[src/rtl/door_sequencer.sv]
// Automatic sliding door sequencer.
// Moore FSM that drives the open/close motors, the lock bolt and the
// latched tamper-alarm and fault flags. Every output is a flop that is
// cleared asynchronously by reset, so the motors stop at once when
// reset goes low.
//
// Handshake: none. All inputs are levels sampled on the rising clk edge.
// The only edge-sensitive input is mo, and only while LOCKED. It is
// compared against its own value from the previous cycle.
module door_sequencer #(
  parameter int HOLD_CYCLES   = 16,
  parameter int MOTOR_TIMEOUT = 64,
  parameter int ALARM_TRIES   = 3
) (
  input  logic       clk,
  input  logic       reset,
  input  logic       pa,
  input  logic       pp,
  input  logic       mo,
  input  logic       lk,
  input  logic       unlk,
  input  logic       open_lim,
  input  logic       closed_lim,
  output logic       open_cmd,
  output logic       close_cmd,
  output logic       bolt,
  output logic       alarm,
  output logic       fault,
  output logic [2:0] state
);

  localparam int HW = (HOLD_CYCLES   > 1) ? $clog2(HOLD_CYCLES)   : 1;
  localparam int MW = (MOTOR_TIMEOUT > 1) ? $clog2(MOTOR_TIMEOUT) : 1;
  localparam int AW = (ALARM_TRIES   > 0) ? $clog2(ALARM_TRIES + 1) : 1;

  localparam logic [HW-1:0] HOLD_LOAD = HW'(HOLD_CYCLES - 1);
  localparam logic [MW-1:0] MOT_MAX   = MW'(MOTOR_TIMEOUT - 1);
  localparam logic [AW-1:0] ATT_MAX   = AW'(ALARM_TRIES);

  typedef enum logic [2:0] {
    S_CLOSED    = 3'b000,
    S_OPENING   = 3'b001,
    S_CLOSING   = 3'b010,
    S_OPEN_HOLD = 3'b011,
    S_LOCKED    = 3'b100,
    S_FAULT     = 3'b101
  } state_t;

  state_t          r_state;
  state_t          w_state_nxt;
  logic [HW-1:0]   r_hold;
  logic [HW-1:0]   w_hold_nxt;
  logic [MW-1:0]   r_motor;
  logic [MW-1:0]   w_motor_nxt;
  logic [AW-1:0]   r_att;
  logic [AW-1:0]   w_att_nxt;
  logic            r_mo_q;
  logic            r_open_cmd;
  logic            r_close_cmd;
  logic            r_bolt;
  logic            r_alarm;
  logic            r_fault;

  logic w_presence;
  logic w_both_lim;
  logic w_mo_rise;

  assign w_presence = pa | pp | mo;
  assign w_both_lim = open_lim & closed_lim;
  assign w_mo_rise  = mo & ~r_mo_q;

  // Next-state, timer and attempt-counter logic.
  always_comb begin
    w_state_nxt = r_state;
    w_hold_nxt  = r_hold;
    w_motor_nxt = r_motor;
    w_att_nxt   = r_att;
    unique case (r_state)
      S_CLOSED: begin
        if (w_both_lim)              w_state_nxt = S_FAULT;
        else if (lk && closed_lim)   w_state_nxt = S_LOCKED;
        else if (w_presence)         w_state_nxt = S_OPENING;
      end
      S_OPENING: begin
        if (w_both_lim)              w_state_nxt = S_FAULT;
        else if (open_lim) begin
          w_state_nxt = S_OPEN_HOLD;
          w_hold_nxt  = HOLD_LOAD;
        end
        else if (r_motor == MOT_MAX) w_state_nxt = S_FAULT;
      end
      S_OPEN_HOLD: begin
        if (w_both_lim)              w_state_nxt = S_FAULT;
        else if (w_presence)         w_hold_nxt  = HOLD_LOAD;
        else if (r_hold == '0)       w_state_nxt = S_CLOSING;
        else                         w_hold_nxt  = r_hold - 1'b1;
      end
      S_CLOSING: begin
        // An obstruction always reverses, even if the leaves just met.
        if (w_both_lim)              w_state_nxt = S_FAULT;
        else if (w_presence)         w_state_nxt = S_OPENING;
        else if (closed_lim)         w_state_nxt = S_CLOSED;
        else if (r_motor == MOT_MAX) w_state_nxt = S_FAULT;
      end
      S_LOCKED: begin
        if (unlk && !lk) begin
          w_state_nxt = S_CLOSED;
          w_att_nxt   = '0;
        end
        else if (w_mo_rise && (r_att != ATT_MAX)) begin
          w_att_nxt = r_att + 1'b1;
        end
      end
      S_FAULT: begin
        w_state_nxt = S_FAULT;
      end
      default: w_state_nxt = S_FAULT;
    endcase

    // The motor timer restarts on every entry into a motion state,
    // including a reversal, and saturates rather than wrapping.
    if (w_state_nxt != r_state)
      w_motor_nxt = '0;
    else if ((r_state == S_OPENING || r_state == S_CLOSING) && (r_motor != MOT_MAX))
      w_motor_nxt = r_motor + 1'b1;
  end

  // State, timers, mo history and registered outputs.
  always_ff @(posedge clk or negedge reset) begin
    if (!reset) begin
      r_state     <= S_CLOSED;
      r_hold      <= '0;
      r_motor     <= '0;
      r_att       <= '0;
      r_mo_q      <= 1'b0;
      r_open_cmd  <= 1'b0;
      r_close_cmd <= 1'b0;
      r_bolt      <= 1'b0;
      r_alarm     <= 1'b0;
      r_fault     <= 1'b0;
    end else begin
      r_state     <= w_state_nxt;
      r_hold      <= w_hold_nxt;
      r_motor     <= w_motor_nxt;
      r_att       <= w_att_nxt;
      r_mo_q      <= mo;
      r_open_cmd  <= (w_state_nxt == S_OPENING);
      r_close_cmd <= (w_state_nxt == S_CLOSING);
      r_bolt      <= (w_state_nxt == S_LOCKED);
      r_fault     <= (w_state_nxt == S_FAULT);
      r_alarm     <= r_alarm | (w_att_nxt == ATT_MAX);
    end
  end

  assign open_cmd  = r_open_cmd;
  assign close_cmd = r_close_cmd;
  assign bolt      = r_bolt;
  assign alarm     = r_alarm;
  assign fault     = r_fault;
  assign state     = r_state;

endmodule

[config.mk]
export PLATFORM = ihp-sg13g2
export DESIGN_NAME = door_sequencer
export DESIGN_NICKNAME = d
export VERILOG_FILES = /design/src/rtl/door_sequencer.sv
export SDC_FILE = /design/constraint.sdc
export NUM_CORES = 1
export LEC_CHECK = 0
export ABC_CLOCK_PERIOD_IN_PS = 1400
export BUFFER_PORTS_ARGS = -buffer_cell sg13g2_buf_2
export CAP_MARGIN = 20
export CORE_ASPECT_RATIO = 1.1
export CORE_MARGIN = 20
export CORE_UTILIZATION = 30
export CTS_CLUSTER_SIZE = 4
export DETAILED_ROUTE_END_ITERATION = 8
export GPL_TIMING_DRIVEN = 0
export PLACE_DENSITY_LB_ADDON = 0.3
export REMOVE_ABC_BUFFERS = 1
export SLEW_MARGIN = 40
export SYNTH_ARGS = -nofsm -noshare
export SYNTH_HDL_FRONTEND = slang
export SYNTH_SLANG_ARGS = --single-unit
[constraint.sdc]
create_clock -name clk -period 1.4 [get_ports clk]
set_input_delay 0.35 -clock clk [delete_from_list [all_inputs] [get_ports clk]]
set_output_delay 0.35 -clock clk [all_outputs]
set_load 0.1 [all_outputs]
* Word level (Yosys, flattened, before mapping) *
Index checks and enable logic that the tools add are counted.

word-level totals
  memories kept = 0
  register bits after elaboration = 21
  output and inout port bits = 8
  bits in read-only memories = 0
  bits in latches = 0
  input bits = 9
  RAM bits = 0

operators by class
  bitwise operators = 6
  add/sub/neg operators = 3
  muxes and demuxes = 25
  equal/unequal tests = 17
  divide/modulo/power cells = 0
  multipliers = 0
  reductions and logical operators = 11
  $lt $le $gt $ge = 0
  shift-type cells = 0

operators by type and width
  kind                   count
  $mux W3                13
  $mux W4                5
  $pmux W3 S5            1
  $mux W6                2
  $eq A3 B2 Y1 const B   3
  $eq A3 B3 Y1 const B   3
  $ne A2 B2 Y1 const B   4
  $pmux W4 S2            1
  $add A6 B1 Y6 const B  1
  $eq A3 B1 Y1 const B   2
  $eq A6 B6 Y1 const B   1
  $mux W2                3
  $ne A6 B6 Y1 const B   1
  $reduce_and A5 Y1      1
  $logic_and A1 B1 Y1    4
  $logic_not A4 Y1       1
  $reduce_bool A2 Y1     2
  $sub A4 B1 Y4 const B  1
  $logic_not A3 Y1       1
  $ne A3 B3 Y1           1
  $ne A3 B3 Y1 const B   1
  $or A1 B1 Y1           3
  $add A2 B1 Y2 const B  1
  $and A1 B1 Y1          2
  4 further kinds        4

* Depth between registers and ports, before layout *
Gate-level depths: netlist of the first run.

  depth in word-level cells = 8
  mapped depth = 7

* Worst setup path before layout of the first run *
No wires, ideal clock.

  path kind = flip-flop to flip-flop
  from = register r_state[2], in the netlist state[2]
  to = register r_motor[0]
  setup time = 0.134 ns
  data arrival time = 1.320 ns
  slack = -0.054 ns
  buffers on the path = 0
  clock period less this slack = 1.454 ns
  stages on the path, launching flop included = 6
  cells stage by stage = dfrbpq_1 inv_1 nor4_1 a221oi_1 o21ai_1 nor4_1

between the ends
  cells in the longest elaborated chain, start to end = 7

RTL lines
  element                                        RTL line  text
  start: declaration                             49        state_t r_state;
  start signal: assignment                       142       r_state <= w_state_nxt;
  $mux W3                                        90, 103
  $mux W3                                        102       else if (closed_lim) w_state_nxt = S_CLOSED;
  $mux W3                                        101       else if (w_presence) w_state_nxt = S_OPENING;
  $mux W3                                        100       if (w_both_lim) w_state_nxt = S_FAULT;
  $pmux W3 S5                                    78        unique case (r_state)
  $ne A3 B3 Y1                                   122       if (w_state_nxt != r_state)
  $mux W6 or $reduce_bool A2 Y1 (tied branches)  n/a
  end signal: assignment                         144       r_motor <= w_motor_nxt;
  end: declaration                               53        logic [MW-1:0] r_motor;

Parallel ways exist; a longest one is shown, timed or not.
A chain may end at the register's enable or synchronous reset.

* Worst setup path in the final report of the first run *
  from = register r_state[1], in the netlist state[1]
  to = register r_motor[4]

Same word-level chain as after synthesis.

==> results.yml, run 1 <==
synth:
  synth_area_leader_cell: "dfrbpq_1"
  ys_seq_elements: 21
  synth_flop_cell: "dfrbpq_1"
  synth-warning-count: 1
  avgSynthCellArea_um2: 16.46
  ys_seq_area_share_pct: 48.84
  synthCells: 128
  synth_top_area_share_pct: 48.84
  synth_cell_types: 29
  synth.area.top_cells: "dfrbpq_1 49%, o21ai_1 5.2%, a21oi_1 4.3%, nand2_1 4.1%, nor2_1 3.8%"
  syn_area_um2: 2107
cells_and_area:
  antennaDiodeCount: 0
  syn2layout_area_growth_pct: 12.14
  layout_commonest_cell: "dfrbpq_1"
  layout_common_cells: "21 x dfrbpq_1, 16 x buf_2, 13 x inv_1"
  drive_above_1_share_pct: 19.50
  fin_cells: 159
  num-nets-final: 167
setup_path:
  critPathSlowestCell: "dfrbpq_1"
  cp_common_cell: "a22oi_1"
  r2r_start: "state[1]"
  crit_arrival_ns: 1.34
  worst_r2r_endpoint: "r_motor[4]"
  cp-start-kind: "register"
  max_stage_delay_ns: 0.18
  cp_cell_sequence: "buf_1 -> nor2b_2 -> nand3_1 -> a22oi_1 -> a22oi_1 -> buf_4 -> nor4_1"
  crit_required_ns: 1.45
  crit_type: "register to register"
  crit_fanout: 8
  end_kind: "register"
  reg2reg_depth: 7
  r2r_slack_ns: 0.10
routing:
  dr_wl_metal3_um: 1547
  avgRoutedWirePerCell_um: 23.38
  via_per_inst: 6.233
  metal4_length_um: 111
  wl_metal2_um: 2059
  drc: 0
  top_layer: "Metal4"
  via_count: 991
  first_iter_violations: 61
  wirelength_um: 3718
  first_pass_iters: 4
  ant_nets: 0
grt:
  antenna_found_initial: 0
  grt_pass1_wl_um: 6069
  grt_pass1_vias: 1001
  grt.overflow.total: 0
  grtUsageTotal_pct: 3.723
  grt_max_degree: 9
sta:
  relSlewSlack_pct: 87.82
  rsz0062_at_grt: "false"
  setup_viol: 0
  final_max_slew_viol_count: 0
  hold_viol: 0
  drv_fanout: 0
  tightest_slew_ns: 0.3054
  fin_crit_ns: 1.295
  hold-worst-slack_ns: 0.2599
  fin_setup_tns_ns: 0
  clock_skew_ns: 0.001652
  period_share_pct: 92.52
  fmax_ghz: 0.7721
die:
  tap_cells: 0
  die-area_um2: 15330
  die_y_um: 127.9
  core-area_um2: 6626
  ios: 17
  die_w_um: 119.9
  rows: 22
  initial_utilization_pct: 31.79
place:
  dpl.hpwl_um: 2836
  place.gp.congestion: 0.4735
  dp_cells: 149
  io_buffers: 16
cts:
  cts_made_buffers: 5
  clock_sinks: 21
  cts_buffer_depth: 2
  ctsHtreeMaxLevel: 2
  cts_hold_buf: 0
  clock_latency_ns: 0.19
  cts_tree: "done"
  root_buffer: "buf_4"
  cts.clk_slew.worst_paths_ns: 0.04
worst_hold_path:
  whs_endpoint: "r_mo_q"
  hold_depth: 1
  min_path_type: "input pin to register"
  min_from: "mo"
run:
  drv_cap: 0
pwr:
  cellLeakagePower_nw: 274.9
  irDropWorstVdd_mv: 5.252
  power.density_nw_per_um2: 525.2
run_status:
  status: "completed"
==> critical path: cells and delay by family, from the launching register on <==
kind	cells	cell delay, ns
simple gates	3	0.44
buf+inv	2	0.28
flops	1	0.18
compound gates	2	0.25
==> how the worst max path moves through the flow <==
stage          startpoint  cells after the start          to
3_3_place_gp           mo                      6  r_motor[0]
6_report         state[1]                      7  r_motor[4]
3_5_place_dp           mo                      6  r_motor[4]
4_1_cts          state[1]                      6  r_motor[4]
2_1_floorplan    state[1]                      5  r_motor[0]
5_1_grt          state[1]                      7  r_motor[4]
==> stage by stage <==
stage	cell area, µm²	power, mW	utilization (%)	setup slack (ns)
after floorplan	2038	0.9375	-	-0.08038
after global placement	2183	0.9672	32.94	0.06440
after detailed placement	2234	0.9719	33.71	0.02446
after CTS	2322	1.252	35.05	0.05043
after global routing	2362	1.296	35.65	0.001950
final	2362	1.241	35.65	0.1048
==> cells by family (layout without fill, tap and decap cells) <==
| kind of cell | Yosys count | after routing | synth area share (%) |
|---|---|---|---|
| flip-flops | 21 | 21 | 48.84 |
| XOR/XNOR | 4 | 4 | 2.756 |
| buffers and inverters | 12 | 43 | 5.857 |
| AND/OR/NAND/NOR | 60 | 60 | 27.56 |
| multiplexers | 1 | 1 | 0.8614 |
| AO/OA/AOI/OAI | 30 | 30 | 14.12 |
==> registers in the layout (all words and copies together) (netlist names) <==
| register | flops |
|---|---|
| alarm | 1 |
| r_att | 2 |
| r_mo_q | 1 |
| open_cmd | 1 |
| r_motor | 6 |
| close_cmd | 1 |
| state | 3 |
| r_hold | 4 |
| bolt | 1 |
| fault | 1 |
==> cells in the mapped netlist, drive strengths merged, types with 8 or more instances <==
cell	count
a21oi	10
o21ai	12
nor2	12
nor4	8
dfrbpq	21
inv	10
nand2	12
==> report_power, final <==
part / total (mW) / switching, mW / internal, mW
Clock: 0.277 / 0.139 / 0.138
Combinational: 0.0808 / 0.0431 / 0.0377
Sequential: 0.883 / 0.0305 / 0.853
==> what timing repair did <==
item / 4_1_cts / 5_1_grt
setup endpoints to repair: 0 / 10
gates resized for setup: 0 / 1
setup buffers: 0 / 2
==> layer usage <==
metal   up-vias  GRT usage (%)
Metal3       19          5.529
Metal5        -              0
Metal2      445          9.816
Metal4        0         0.1267
Metal1      527              -
==> layout make-up <==
cell class	count	area, µm²
Fill cell	440	4264
Clock inverter	3	16.33
Timing Repair Buffer	25	225.0
Sequential cell	21	1029
Clock buffer	5	72.58
Inverter	10	54.43
Multi-Input combinational cell	95	965.3
No activity file was read; power rests on OpenSTA's default activity.
==> inputs of run 2 (changes only) <==
--- a/config.mk
+++ b/config.mk
@@ -8,7 +8,6 @@
 export ABC_CLOCK_PERIOD_IN_PS = 1400
 export BUFFER_PORTS_ARGS = -buffer_cell sg13g2_buf_2
 export CAP_MARGIN = 20
-export CORE_ASPECT_RATIO = 1.1
 export CORE_MARGIN = 20
 export CORE_UTILIZATION = 30
 export CTS_CLUSTER_SIZE = 4
==> run 2 against run 1 <==
Compared with the run above:
- critical path depth grew 1
- flip-flop and latch count is the same
- first-iteration DRC count grew 67%
- fmax shrank 1.8%
- final cell count grew 1.3%
- core utilization grew 0.23 points
- critical endpoint is now r_motor[2]
==> results.yml, run 2 (synthesis gave the netlist of run 1 again) <==
cells_and_area:
  utilization_pct: 35.88
  drive_above_1_share_pct: 19.88
  largest_register_ffs: 6
  layout_commonest_cell: "dfrbpq_1"
  regMostFlops: "r_motor"
  fin_cells: 161
  postLayoutCellArea_um2: 2379
  layout_common_cells: "21 x dfrbpq_1, 17 x buf_2, 13 x inv_1"
  syn2layout_area_growth_pct: 12.92
  num-nets-final: 169
  antennaDiodeCount: 0
cts:
  cts_hold_buf: 0
  ctsHtreeMaxLevel: 2
  cts_made_buffers: 5
  clock_latency_ns: 0.20
  root_buffer: "buf_4"
  clock_sinks: 21
  cts_buffer_depth: 2
  cts_tree: "done"
  cts.clk_slew.worst_paths_ns: 0.05
setup_path:
  crit_fanout: 8
  crit_type: "register to register"
  cp_cell_sequence: "buf_1 -> buf_2 -> nand2b_1 -> a221oi_1 -> buf_1 -> nand3_1 -> xor2_1 -> nor4_2"
  cp.buffers_inverters: 3
  critPathSlowestCell: "a221oi_1"
  cp_common_cell: "buf_1"
  max_stage_delay_ns: 0.19
  crit_arrival_ns: 1.38
  crit_required_ns: 1.46
  end_kind: "register"
  cp-start-kind: "register"
  crit_family: "buffers and inverters"
grt:
  grt_pass1_wl_um: 6148
  grt.overflow.total: 0
  grtUsageTotal_pct: 3.600
  grt_pass1_vias: 1005
  grt_max_degree: 9
  antenna_found_initial: 0
sta:
  clock_skew_ns: 0.01231
  fmax_ghz: 0.7583
  final_max_slew_viol_count: 0
  drv_fanout: 0
  period_share_pct: 94.20
  fin_crit_ns: 1.319
  rsz0062_at_grt: "false"
  relSlewSlack_pct: 88.13
  setup_viol: 0
  hold_viol: 0
  tightest_slew_ns: 0.2977
die:
  core-area_um2: 6630
  rows: 21
  die_w_um: 123.8
  die_y_um: 123.8
  ios: 17
  initial_utilization_pct: 31.77
  tap_cells: 0
  die-area_um2: 15330
worst_hold_path:
  min_path_type: "input pin to register"
run:
  drv_cap: 0
pwr:
  power.density_nw_per_um2: 524.9
  irDropWorstVdd_mv: 4.299
  cellLeakagePower_nw: 272.1
routing:
  via_per_inst: 6.217
  wirelength_um: 3852
  via_count: 1001
  avgRoutedWirePerCell_um: 23.93
  ant_nets: 0
  first_iter_violations: 102
  first_pass_iters: 4
  drc: 0
place:
  place.gp.congestion: 0.4871
  io_buffers: 16
  dp_cells: 149
  placed_area_um2: 2234
  dpl.hpwl_um: 2904
run_status:
  status: "completed"
run 2: cell types whose count changed in the layout (fill, tap and decap cells not counted):
| cell | change |
|---|---|
| buf_2 | +1 |
| buf_1 | +1 |
run 2: cell type report:
cell class	count	area (µm²)
fill	446	4251
timing repair buffer	27	241.3
sequential	21	1029
clock inverter	3	16.33
clock buffer	5	72.58
multi-input combinational	95	965.3
inverter	10	54.43
run 2: per-layer routing:
| layer | wire [µm] | up-vias | share of wire [%] | global-route usage (%) |
|---|---|---|---|---|
| Metal5 | 0 | - | 0 | 0 |
| Metal4 | 91 | 0 | 2.4 | 0 |
| Metal3 | 1564 | 18 | 41 | 5.163 |
| Metal2 | 2195 | 450 | 57 | 9.848 |
| Metal1 | - | 533 | - | - |
run 2: power by group:
part | total [mW] | switching, mW | internal, mW
combinational | 0.0820 | 0.0443 | 0.0377
clock | 0.282 | 0.144 | 0.138
sequential | 0.884 | 0.0321 | 0.852
run 2: metrics by stage:
| stage | hold WS, ns | TNS [ns] | total power, mW | setup slack [ns] |
|---|---|---|---|---|
| floorplan | 0.2732 | -0.4990 | 0.9375 | -0.08038 |
| global placement | 0.2693 | 0 | 0.9681 | 0.06299 |
| detailed placement | 0.2727 | -0.2715 | 0.9748 | -0.04809 |
| CTS | 0.2477 | 0 | 1.260 | 0.03642 |
| global route | 0.2414 | 0 | 1.300 | 0.007903 |
| finish | 0.2546 | 0 | 1.249 | 0.08123 |
run 2: final timing paths:
path	from	to	slack, ns	cells after the start
min reg2reg	alarm	alarm	0.28	2
max reg2reg	state[1]	r_motor[2]	0.08	8
max in group asynchronous	reset	r_att[1]	0.55	3
min in group asynchronous	reset	r_motor[5]	0.52	2
min	mo	r_mo_q	0.25	1
max	state[1]	r_motor[2]	0.08	8
run 2: repair_timing:
item | in CTS | in global routing
gates resized for setup | 1 | 1
setup buffers | 1 | 3
endpoints found under the setup margin | 8 | 6
pin swaps | 0 | 2
==> inputs of run 3 (changes only) <==
--- a/config.mk
+++ b/config.mk
@@ -10,10 +10,9 @@
 export CAP_MARGIN = 20
 export CORE_MARGIN = 20
 export CORE_UTILIZATION = 30
-export CTS_CLUSTER_SIZE = 4
 export DETAILED_ROUTE_END_ITERATION = 8
 export GPL_TIMING_DRIVEN = 0
-export PLACE_DENSITY_LB_ADDON = 0.3
+export PLACE_DENSITY = 0.5
 export REMOVE_ABC_BUFFERS = 1
 export SLEW_MARGIN = 40
 export SYNTH_ARGS = -nofsm -noshare
==> constraint.sdc (replaced) <==
create_clock -name clk -period 1.4 [get_ports clk]
set_input_delay 0.35 -clock clk [delete_from_list [all_inputs] [get_ports clk]]
set_output_delay 0.35 -clock clk [all_outputs]
set_load 0.02 [all_outputs]
==> run 3 against run 2 <==
Compared with the run above:
- clock power is 2% higher
- final cell count is 1.9% lower
- hold slack better by 0.0014 ns
- non-clock buffer count decreased by 3
- sequential share of layout area rose by 0.13 points
- global-route usage is essentially flat
- core utilization down 0.11 points
- die area unchanged
- sequential power about the same
- first-iteration DRC count down 19%
- count of clock-buffer cells in the layout stayed put
- routed wire length decreased by 0.29%
- critical endpoint is now r_motor[1]
- largest cell class unchanged
==> results.yml, run 3 (synthesis gave the netlist of run 1 again) <==
grt:
  grt.overflow.total: 0
  grt_pass1_vias: 991
  use_metal3_pct: 4.844
  grt_most_used_layer: "Metal2"
  grt_pass1_wl_um: 6264
  grt_max_degree: 9
  grtUsagemetal4_pct: 0
  antenna_found_initial: 0
  metal2_usage_pct: 10.40
  grtUsageTotal_pct: 3.626
routing:
  via_count: 999
  wl_metal2_um: 2373
  wirelength_um: 3841
  dr_wl_metal3_um: 1399
  drc: 0
  via_per_inst: 6.323
  metal4_length_um: 69
  ant_nets: 0
  first_pass_iters: 4
  avgRoutedWirePerCell_um: 24.31
  first_iter_violations: 83
pwr:
  power.density_nw_per_um2: 529.0
  cellLeakagePower_nw: 273.1
  irDropWorstVdd_mv: 1.993
cells_and_area:
  utilization_pct: 35.77
  syn2layout_area_growth_pct: 12.58
  num-nets-final: 166
  postLayoutCellArea_um2: 2371
  layout_commonest_cell: "dfrbpq_1"
  largest_register_ffs: 6
  layout_common_cells: "21 x dfrbpq_1, 16 x buf_2, 13 x inv_1"
  antennaDiodeCount: 0
  regMostFlops: "r_motor"
  drive_above_1_share_pct: 20.25
setup_path:
  max_stage_delay_ns: 0.26
  crit_fanout: 8
  cp.buffers_inverters: 1
  crit_family: "simple AND/OR/NAND/NOR gates"
  crit_arrival_ns: 1.31
  crit_required_ns: 1.45
  critPathSlowestCell: "dfrbpq_1"
  end_kind: "register"
  r2r_slack_ns: 0.14
  cp-start-kind: "register"
  reg2reg_depth: 6
  cp_cell_sequence: "buf_4 -> nor2b_2 -> nand3_1 -> o21ai_1 -> nor2_1 -> nor4_1"
  worst_r2r_endpoint: "r_motor[1]"
  crit_type: "register to register"
  r2r_start: "state[1]"
place:
  dpl.hpwl_um: 2938
  placed_area_um2: 2234
  place_ws_ns: -0.02608
  place.gp.congestion: 0.4629
  io_buffers: 16
sta:
  tightest_slew_ns: 0.3270
  rsz0062_at_grt: "false"
  fin_crit_ns: 1.262
  clock_skew_ns: 0.007243
  hold-worst-slack_ns: 0.2560
  period_share_pct: 90.15
  setup_viol: 0
  final_max_slew_viol_count: 0
  fmax_ghz: 0.7923
  relSlewSlack_pct: 86.96
  drv_fanout: 0
  worst_slack_ns: 0.1379
  hold_viol: 0
cts:
  cts_tree: "done"
  clock_latency_ns: 0.19
  cts_hold_buf: 0
  cts_made_buffers: 5
  cts.clk_slew.worst_paths_ns: 0.05
  ctsHtreeMaxLevel: 2
  cts_buffer_depth: 2
  root_buffer: "buf_4"
  clock_sinks: 21
run_status:
  status: "completed"
worst_hold_path:
  min_path_type: "input pin to register"
  hold_depth: 1
  whs_endpoint: "r_mo_q"
  min_from: "mo"
die:
  die-area_um2: 15330
  rows: 21
  initial_utilization_pct: 31.77
  ios: 17
  tap_cells: 0
  die_y_um: 123.8
  core-area_um2: 6630
  die_w_um: 123.8
run:
  drv_cap: 0
[run 3: cell types whose count changed in the layout (fill, tap and decap cells not counted)]
| cell | change |
|---|---|
| buf_2 | -1 |
| buf_1 | -3 |
| buf_8 | +1 |
[run 3: final cells by class]
type / count / area, µm²
clock buffers: 5 / 72.58
repair buffers: 24 / 234.1
fillers: 448 / 4258
clock inverters: 3 / 16.33
flip-flops and latches: 21 / 1029
inverters: 10 / 54.43
multi-input cells: 95 / 965.3
[run 3: worst max path at each step]
stage                  start         end  slack, ns  depth (start not counted)
floorplan           state[1]  r_motor[0]       0.23                          5
global placement          mo  r_motor[4]       0.07                          6
detailed placement  state[1]  r_motor[5]      -0.03                          7
CTS                 state[1]  r_motor[5]       0.04                          8
global route        state[1]  r_motor[1]       0.03                          7
finish              state[1]  r_motor[1]       0.14                          6
[run 3: metal layers]
layer | part of all wire, % | vias to the layer above
Metal5 | 0 | -
Metal4 | 1.8 | 0
Metal3 | 36 | 13
Metal2 | 62 | 456
Metal1 | - | 530
[run 3: stage by stage]
stage	TNS (ns)	power, mW	cells
floorplan	0	0.9375	126
global placement	0	0.9680	142
detailed placement	-0.1243	0.9760	149
CTS	0	1.268	159
global route	0	1.307	158
finish	0	1.254	158
[run 3: repair_timing]
| item | 4_1_cts | 5_1_grt |
|---|---|---|
| endpoints found under the hold margin | 0 | 0 |
| resized for setup | 1 | 2 |
| setup buffers | 2 | 0 |
| setup endpoints to repair | 8 | 8 |
| pin swaps | 1 | 0 |
[run 3: power by group]
| group | internal, mW | switching (mW) | total (mW) |
|---|---|---|---|
| Sequential | 0.852 | 0.0330 | 0.885 |
| Clock | 0.138 | 0.150 | 0.288 |
| Combinational | 0.0376 | 0.0436 | 0.0812 |
[run 3: worst reg2reg max path: stages (launching register included)]
cell and delay (ns):
dfrbpq_1 0.26, buf_4 0.15, nor2b_2 0.12, nand3_1 0.11, o21ai_1 0.15, nor2_1 0.17
nor4_1 0.16
